===== config.mk =====
export PLATFORM = ihp-sg13g2
export DESIGN_NAME = bypass_pipe
export DESIGN_NICKNAME = d
export VERILOG_FILES = /design/src/rtl/bypass_pipe.sv
export SDC_FILE = /design/constraint.sdc
export NUM_CORES = 1
export LEC_CHECK = 0
export BUFFER_PORTS_ARGS = -buffer_cell sg13g2_buf_2
export CORE_MARGIN = 25
export CORE_UTILIZATION = 35
export CTS_CLUSTER_SIZE = 6
export DETAILED_ROUTE_END_ITERATION = 12
export RECOVER_POWER = 100
export SLEW_MARGIN = 20
export SYNTH_ARGS = -nofsm -noshare
export SYNTH_HDL_FRONTEND = slang
export SYNTH_SLANG_ARGS = --single-unit

===== constraint.sdc =====
create_clock -name clk -period 1.3 [get_ports clk]
set_clock_uncertainty 0.2 [all_clocks]
set_input_delay 0.195 -clock clk [delete_from_list [all_inputs] [get_ports clk]]
set_output_delay 0.195 -clock clk [all_outputs]
set_load 0.01 [all_outputs]

===== src/rtl/bypass_pipe.sv =====
// Valid/ready stream stage with a run-time choice between a combinational
// bypass and a DEPTH-stage elastic register pipeline; mode changes wait for drain.
module bypass_pipe #(
  parameter int DATA_WIDTH = 8,
  parameter int DEPTH      = 2
) (
  input  logic                           clk,
  input  logic                           rst,
  input  logic                           Bypass_Req,
  input  logic [DATA_WIDTH-1:0]          Input_Data,
  input  logic                           Input_Valid,
  output logic                           Input_Ready,
  output logic [DATA_WIDTH-1:0]          Output_Data,
  output logic                           Output_Valid,
  input  logic                           Output_Ready,
  output logic                           Bypass_Active,
  output logic [$clog2(DEPTH+1)-1:0]     Fill_Count
);

  localparam int FW = $clog2(DEPTH + 1);

  logic [DEPTH-1:0]      valid_q, valid_d;
  logic [DATA_WIDTH-1:0] data_q [DEPTH];
  logic [DATA_WIDTH-1:0] data_d [DEPTH];
  logic [DEPTH:0]        rdy;
  logic                  bypass_q, bypass_d;
  logic [FW-1:0]         fill_q, fill_d;
  logic                  pending;
  logic                  in_xfer, out_xfer;

  assign pending = (Bypass_Req != bypass_q);

  // Ready ripples back from the output so bubbles anywhere in the chain collapse.
  always_comb begin
    rdy        = '0;
    rdy[DEPTH] = Output_Ready;
    for (int k = DEPTH - 1; k >= 0; k--) begin
      rdy[k] = !valid_q[k] | rdy[k+1];
    end
  end

  assign in_xfer  = !bypass_q & Input_Valid & rdy[0] & !pending;
  assign out_xfer = !bypass_q & valid_q[DEPTH-1] & Output_Ready;

  always_comb begin
    valid_d = valid_q;
    for (int k = 0; k < DEPTH; k++) begin
      data_d[k] = data_q[k];
    end
    if (rdy[0]) begin
      valid_d[0] = in_xfer;
      if (in_xfer) begin
        data_d[0] = Input_Data;
      end
    end
    for (int k = 1; k < DEPTH; k++) begin
      if (rdy[k]) begin
        valid_d[k] = valid_q[k-1];
        if (valid_q[k-1]) begin
          data_d[k] = data_q[k-1];
        end
      end
    end
  end

  always_comb begin
    fill_d = fill_q;
    if (in_xfer && !out_xfer) begin
      fill_d = fill_q + FW'(1);
    end else if (out_xfer && !in_xfer) begin
      fill_d = fill_q - FW'(1);
    end
  end

  // The mode only flips once nothing is left in flight.
  always_comb begin
    bypass_d = bypass_q;
    if (pending && (fill_q == '0)) begin
      bypass_d = Bypass_Req;
    end
  end

  always_ff @(posedge clk or posedge rst) begin
    if (rst) begin
      valid_q  <= '0;
      bypass_q <= 1'b0;
      fill_q   <= '0;
      for (int k = 0; k < DEPTH; k++) begin
        data_q[k] <= '0;
      end
    end else begin
      valid_q  <= valid_d;
      bypass_q <= bypass_d;
      fill_q   <= fill_d;
      for (int k = 0; k < DEPTH; k++) begin
        data_q[k] <= data_d[k];
      end
    end
  end

  assign Input_Ready   = bypass_q ? (Output_Ready & !pending) : (rdy[0] & !pending);
  assign Output_Valid  = bypass_q ? (Input_Valid & !pending) : valid_q[DEPTH-1];
  assign Output_Data   = bypass_q ? Input_Data : data_q[DEPTH-1];
  assign Bypass_Active = bypass_q;
  assign Fill_Count    = fill_q;

endmodule


### Word level (Yosys, flattened, before mapping)

Index checks and enable logic that the tools add are counted.
W data, S select, Z words.

* output and inout port bits: 13
* input bits: 13
* logic and storage cells: 37
* bits in registers: 21

* reductions and logical operators: 13
* bitwise logic cells: 10
* multiplexer cells: 5
* eq/ne operators: 1
* add/sub/neg operators: 2

Operators by type and width (count)
* $and A1 B1 Y1: 8
* $mux W8: 1
* $logic_not A1 Y1: 6
* $mux W2: 2
* $reduce_and A2 Y1: 2
* $logic_and A1 B1 Y1: 3
* $add A2 B1 Y2 const B: 1
* $logic_not A2 Y1: 1
* $mux W1: 2
* $or A1 B1 Y1: 2
* $reduce_bool A2 Y1: 1
* $sub A2 B1 Y2 const B: 1
* $ne A1 B1 Y1: 1

### Logic depth before layout (Yosys ltp)

Gate-level depths: netlist (run 1).

* depth after elaboration: 9
* gate-level depth with buffers: 5

### Least setup slack after synthesis (run 1)

Ideal clock, no wire load.

* path type: register to output
* start: register bypass_q (netlist: Bypass_Active)
* end: output Output_Data[0]
* arrival time: 0.616 ns
* slack: 0.289 ns
* stages on the path, launching flop included: 4
* buffers on the path: 2
* path through: dfrbpq_1 -> buf_8 -> buf_2 -> mux2_1

* cells in the longest elaborated chain, start to end: 1

RTL lines
* start, declared: line 26 `logic bypass_q, bypass_d;`
* start signal, assigned: line 93 `bypass_q <= bypass_d;`
* $mux W8: line 103 `assign Output_Data = bypass_q ? Input_Data : data_q[DEPTH-1];`
* end, declared: line 13 `output logic [DATA_WIDTH-1:0] Output_Data,`

No other way between the ends.

### Worst setup path after layout (run 1)

* start: input Input_Data[6]
* end: output Output_Data[6]

* cells in the longest elaborated chain, start to end: 1

RTL lines
* start, declared: line 10 `input logic [DATA_WIDTH-1:0] Input_Data,`
* $mux W8: line 103

No other way between the ends.

==> metrics.cfg, run 1 <==
[cts]
clockBufferDepth = 2
numCtsBuffers = 5
cts_tree = built
cts-htree-levels = 2
clock-sinks = 21
clk_pin_slew_ns = 0.04
clkLatencyLatePin_ns = 0.19
postCtsSetupBuffers = 0
cts_root_buf = buf_4

[sta]
fin_crit_sh_pct = 94.94
setup_tns_ns = 0
rsz0062_at_grt = no
fmax_mhz = 810.2
period_minus_slack_ns = 1.234
setup_viol = 0
drv_fanout = 0
slew_headroom_pct = 86.56
finalHoldViolCount = 0
finalMaxSlewViolations = 0
worst_pin_slew_ns = 0.3369

[synth]
synth.avg_cell_area_um2 = 24.20
netlist_area_um2 = 1791
post_synth_num_cell_types = 16
syn_inst = 74
yosysWarnings = 1
synthesis.nets = 87
synth_seq_cells = 21
synth-seq-area-share_pct = 57.45

[routing]
metal2_length_mm = 1.594
initialDrtViolationCount = 20
vias_per_cell = 5.563
drc = 0
wirelength_mm = 3.006
wl_metal4_um = 0
vias = 623
drt-wirelength-per-cell_um = 26.84
final_antenna_net_count = 0
dr.pass1.iters = 3
wl_metal3_mm = 1.412

[run_status]
outcome = finished clean

[layout]
final_common_cell = mux2_1
instances_no_fill = 112
nets = 124
n_antenna_cell = 0
drive_above_1_share_pct = 22.32
area_growth_syn_to_layout_pct = 17.33
num-fill-cells = 299
multi_input_area_um2 = 685.8
layout_common_cells = mux2_1 (25), dfrbpq_1 (20), buf_2 (17)
regArea_um2 = 1031

[power_and_ir_drop]
p_per_area_nw_per_um2 = 1128
p_leak_nw = 180.7
ir_drop_v = 0.006493

[floorplan]
die-height_um = 121.5
num_tap_cells = 0
die-area_um2 = 14770
top_level_ports = 26
die_x_um = 121.5
start_util_pct = 37.05
core_area_um2 = 4834
rows = 18

[setup_path]
critical_path.startpoint_type = primary input
worstSetupEndpointType = output pin
cp_max_fo = 2
cp.arrival_ns = 0.84
required_ns = 0.90
critPathKind = in -> out

[placed_design]
place_hpwl_mm = 2.402
routabilityCongestion = 0.4638
placed_cells = 103
portBuffers = 25

[job]
drv_cap = 0

[global_routing]
grt_overflow = 0
grtUsageTotal_pct = 3.084
grt_start_max_net_pins = 9
grt_pass1_wl_mm = 4.759
grt_pass1_vias = 716
antenna_found_initial = 0

[worst_hold_path]
hp-class = in -> reg

## worst max-delay path: stages
cell           delay (ns)
dlygate4sd3_1        0.36
buf_2                0.08
mux2_1               0.11
buf_1                0.09
## cells by family after synthesis
family | Yosys count | synth area share [%]
mux | 25 | 25.33
simple gates | 14 | 8.207
flops | 21 | 57.45
compound gates | 5 | 2.533
buf+inv | 6 | 4.053
xor+xnor | 3 | 2.432
## synthesized netlist by cell type
master    count  share of area [%]
a21oi_1       1               0.51
buf_2         1               0.51
buf_8         2                2.6
dfrbpq_1     21                 57
inv_1         3               0.91
mux2_1       25                 25
nand2_2       1               0.61
nand2b_1      3                1.5
nand2b_2      1               0.81
nand3_1       2                1.0
nand3b_1      3                2.1
nor2_1        1               0.41
nor2b_2       1               0.71
nor3_1        2                1.0
o21ai_1       4                2.0
xnor2_1       3                2.4
## power breakdown
group	total, mW	switching, mW	internal, mW
Clock	0.294	0.145	0.149
Sequential	1.43	0.128	1.30
Combinational	0.649	0.245	0.404
## stage by stage
stage / worst slack (ns) / hold WS, ns / area [µm²] / total power, mW / utilization, %
CTS: 0.05675 / 0.003585 / 2110 / 2.437 / 43.66
global placement: 0.1458 / 0.08661 / 2016 / 2.121 / 41.70
global route: 0.007912 / 0.00007472 / 2101 / 2.524 / 43.47
finish: 0.06573 / 0.007435 / 2101 / 2.371 / 43.47
floorplan: 0.2894 / 0.09517 / 1791 / 1.905 / -
detailed placement: 0.1170 / 0.1002 / 2016 / 2.137 / 41.70
## state kept, by name, summed over array words and instances, names as in the netlist
register / count
data_q: 16
Fill_Count: 2
valid_q: 2
Bypass_Active: 1
## layout make-up
cell class / instances / area share, %
repair buffers: 33 / 13.30
clock buffers: 5 / 3.454
multi-input cells: 47 / 32.64
flip-flops and latches: 21 / 49.05
inverters: 3 / 0.7772
clock inverters: 3 / 0.7772
## repair_timing
item | in CTS | in global routing
setup endpoints to repair | 8 | 0
gates resized for setup | 3 | 0
hold buffers | 0 | 1
endpoints found under the hold margin | 0 | 1
## final timing paths
| kind | startpoint | slack (ns) | endpoint | cells past startpoint |
|---|---|---|---|---|
| max reg2reg | valid_q[1]$_DFFE_PP0P_ | 0.16 | data_q[11]$_DFFE_PP0P_ | 4 |
| min | Input_Data[0] | 0.007 | data_q[8]$_DFFE_PP0P_ | 2 |
| max | Input_Data[6] | 0.07 | Output_Data[6] | 4 |
| min reg2reg | Fill_Count[1]$_DFFE_PP0P_ | 0.10 | Fill_Count[1]$_DFFE_PP0P_ | 1 |
| max in group asynchronous | rst | 0.46 | data_q[14]$_DFFE_PP0P_ | 3 |
| min in group asynchronous | rst | 0.15 | data_q[4]$_DFFE_PP0P_ | 2 |
## metal layers
layer | global-route usage (%) | vias up | share of wire [%]
Metal1 | - | 349 | -
Metal4 | 0 | 0 | 0
Metal2 | 7.375 | 274 | 53
Metal5 | 0 | - | 0
Metal3 | 5.208 | 0 | 47
Power figures use the tool's default switching activity.
==> run 2, diff against run 1 <==
- RECOVER_POWER: 100 -> 50
==> run 2 against run 1 <==
Compared with the run above: sequential cell count is the same; die area is the same; sequential share of layout area shrank 0.34 points; cell count is the same; maximum frequency grew 0.35%; worst setup slack gained 0.0043 ns; first-iteration DRC count shrank 25%; critical path depth is the same; sequential power is essentially flat; cell area grew 0.69%; register-to-register slack is essentially flat; hold slack is essentially flat.
==> metrics.cfg, run 2 (synthesis gave the netlist of run 1 again) <==
[floorplan]
core_area_um2 = 4834  ; unchanged
top_level_ports = 26  ; unchanged
num_tap_cells = 0  ; unchanged
die_x_um = 121.5  ; unchanged
rows = 18  ; unchanged
start_util_pct = 37.05  ; unchanged
die-height_um = 121.5  ; unchanged
die-area_um2 = 14770  ; unchanged

[routing]
vias = 629  ; +0.96%
wirelength_mm = 3.003  ; about the same
drc = 0  ; unchanged
wl_metal3_mm = 1.414  ; +0.14%
dr.pass1.iters = 3  ; unchanged
wl_metal4_um = 0  ; unchanged
drt-wirelength-per-cell_um = 26.81  ; about the same
initialDrtViolationCount = 15  ; -25%
metal2_length_mm = 1.589  ; -0.31%
final_antenna_net_count = 0  ; unchanged
vias_per_cell = 5.616  ; +0.96%

[cts]
clock-sinks = 21  ; unchanged
cts_root_buf = buf_4
postCtsSetupBuffers = 0  ; unchanged
numCtsBuffers = 5  ; unchanged
cts_tree = built
clkLatencyLatePin_ns = 0.19  ; about the same
clk_pin_slew_ns = 0.04  ; about the same
clockBufferDepth = 2  ; unchanged
cts-htree-levels = 2  ; unchanged

[layout]
layout_common_cells = mux2_1 (25), buf_2 (25), dfrbpq_1 (20)
area_growth_syn_to_layout_pct = 18.14
regMostFlops = data_q
largest_reg_flops = 16  ; unchanged
instances_no_fill = 112  ; unchanged
nets = 124  ; unchanged
drive_above_1_share_pct = 29.46  ; +7.1 points
final_cell_area_um2 = 2116  ; +0.69%
n_antenna_cell = 0  ; unchanged

[global_routing]
grtUsageTotal_pct = 3.084  ; unchanged
grt_overflow = 0  ; unchanged
grt_busiest_layer = Metal2
grt_start_max_net_pins = 9  ; unchanged
grt_pass1_wl_mm = 4.759  ; unchanged
antenna_found_initial = 0  ; unchanged
grtUsagemetal2_pct = 7.375  ; unchanged
use_metal4_pct = 0  ; unchanged
metal3_usage_pct = 5.208  ; unchanged
grt_pass1_vias = 716  ; unchanged

[power_and_ir_drop]
p_per_area_nw_per_um2 = 1133  ; +0.44%
ir_drop_v = 0.005902  ; -9.1%
p_leak_nw = 180.5  ; -0.11%

[setup_path]
cp_max_fo = 2  ; unchanged
critPathKind = in -> out
ff2ff_path_depth = 4  ; unchanged
worstSetupEndpointType = output pin
cp.arrival_ns = 0.83  ; about the same
required_ns = 0.90  ; about the same
critical_path.startpoint_type = primary input

[sta]
finalMaxSlewViolations = 0  ; unchanged
fmax_mhz = 813.0  ; +0.35%
period_minus_slack_ns = 1.230  ; -0.004325 ns
drv_fanout = 0  ; unchanged
finalHoldViolCount = 0  ; unchanged
setup_tns_ns = 0  ; unchanged
fin_crit_sh_pct = 94.61  ; -0.33 points
setup_viol = 0  ; unchanged
slew_headroom_pct = 86.54  ; about the same
setup_slack_ns = 0.07006  ; +0.004325 ns
hold_ws_ns = 0.007201  ; -0.0002336 ns
rsz0062_at_grt = no
worst_pin_slew_ns = 0.3375  ; +0.0005586 ns

[placed_design]
placed_area_um2 = 2016  ; unchanged
place_hpwl_mm = 2.402  ; unchanged
place_ws_ns = 0.1170  ; unchanged
placed_cells = 103  ; unchanged
routabilityCongestion = 0.4638  ; unchanged
portBuffers = 25  ; unchanged

[worst_hold_path]
worstHoldPathCells = 2  ; unchanged
hp-class = in -> reg

[job]
drv_cap = 0  ; unchanged

[run_status]
outcome = finished clean

## run 2: cell count changes in the layout (fill, tap and decap cells not counted)
| cell | change |
|---|---|
| buf_1 | -8 |
| buf_2 | +8 |
## run 2: repair_timing
action                                  in CTS  in global routing
hold buffers                                 0                  1
endpoints found under the hold margin        0                  1
gates resized for setup                      3                  0
endpoints found under the setup margin       8                  0
## run 2: metrics by stage
stage	utilization (%)	total power, mW
after floorplan	-	1.905
after global placement	41.70	2.121
after detailed placement	41.70	2.137
after CTS	43.66	2.437
after global routing	43.77	2.549
final	43.77	2.398
## run 2: path summary, 6_finish.rpt
kind	slack, ns	to	start
max	0.07	Output_Data[6]	Input_Data[6]
min	0.007	data_q[8]$_DFFE_PP0P_	Input_Data[0]
max reg2reg	0.16	data_q[11]$_DFFE_PP0P_	valid_q[1]$_DFFE_PP0P_
min reg2reg	0.10	Fill_Count[1]$_DFFE_PP0P_	Fill_Count[1]$_DFFE_PP0P_
max in group asynchronous	0.47	data_q[14]$_DFFE_PP0P_	rst
min in group asynchronous	0.14	data_q[2]$_DFFE_PP0P_	rst
## run 2: routing by layer
metal,up-vias,share of wire [%]
Metal5,-,0
Metal4,0,0
Metal3,0,47
Metal2,279,53
Metal1,350,-
## run 2: where the power goes
part           internal (mW)  total, mW  switching (mW)
logic                  0.428      0.675           0.247
clock network          0.149      0.294           0.146
registers               1.30       1.43           0.128
## run 2: critical path, cell delays in order
cell and delay [ns]:
dlygate4sd3_1 0.36, buf_2 0.08, mux2_1 0.11, buf_2 0.09
## run 2: layout make-up
| cell class | count | area, µm² |
|---|---|---|
| repair buffers | 33 | 293.9 |
| flip-flops and latches | 21 | 1031 |
| clock buffers | 5 | 72.58 |
| fillers | 297 | 2718 |
| multi-input cells | 47 | 685.8 |
| inverters | 3 | 16.33 |
| clock inverters | 3 | 16.33 |
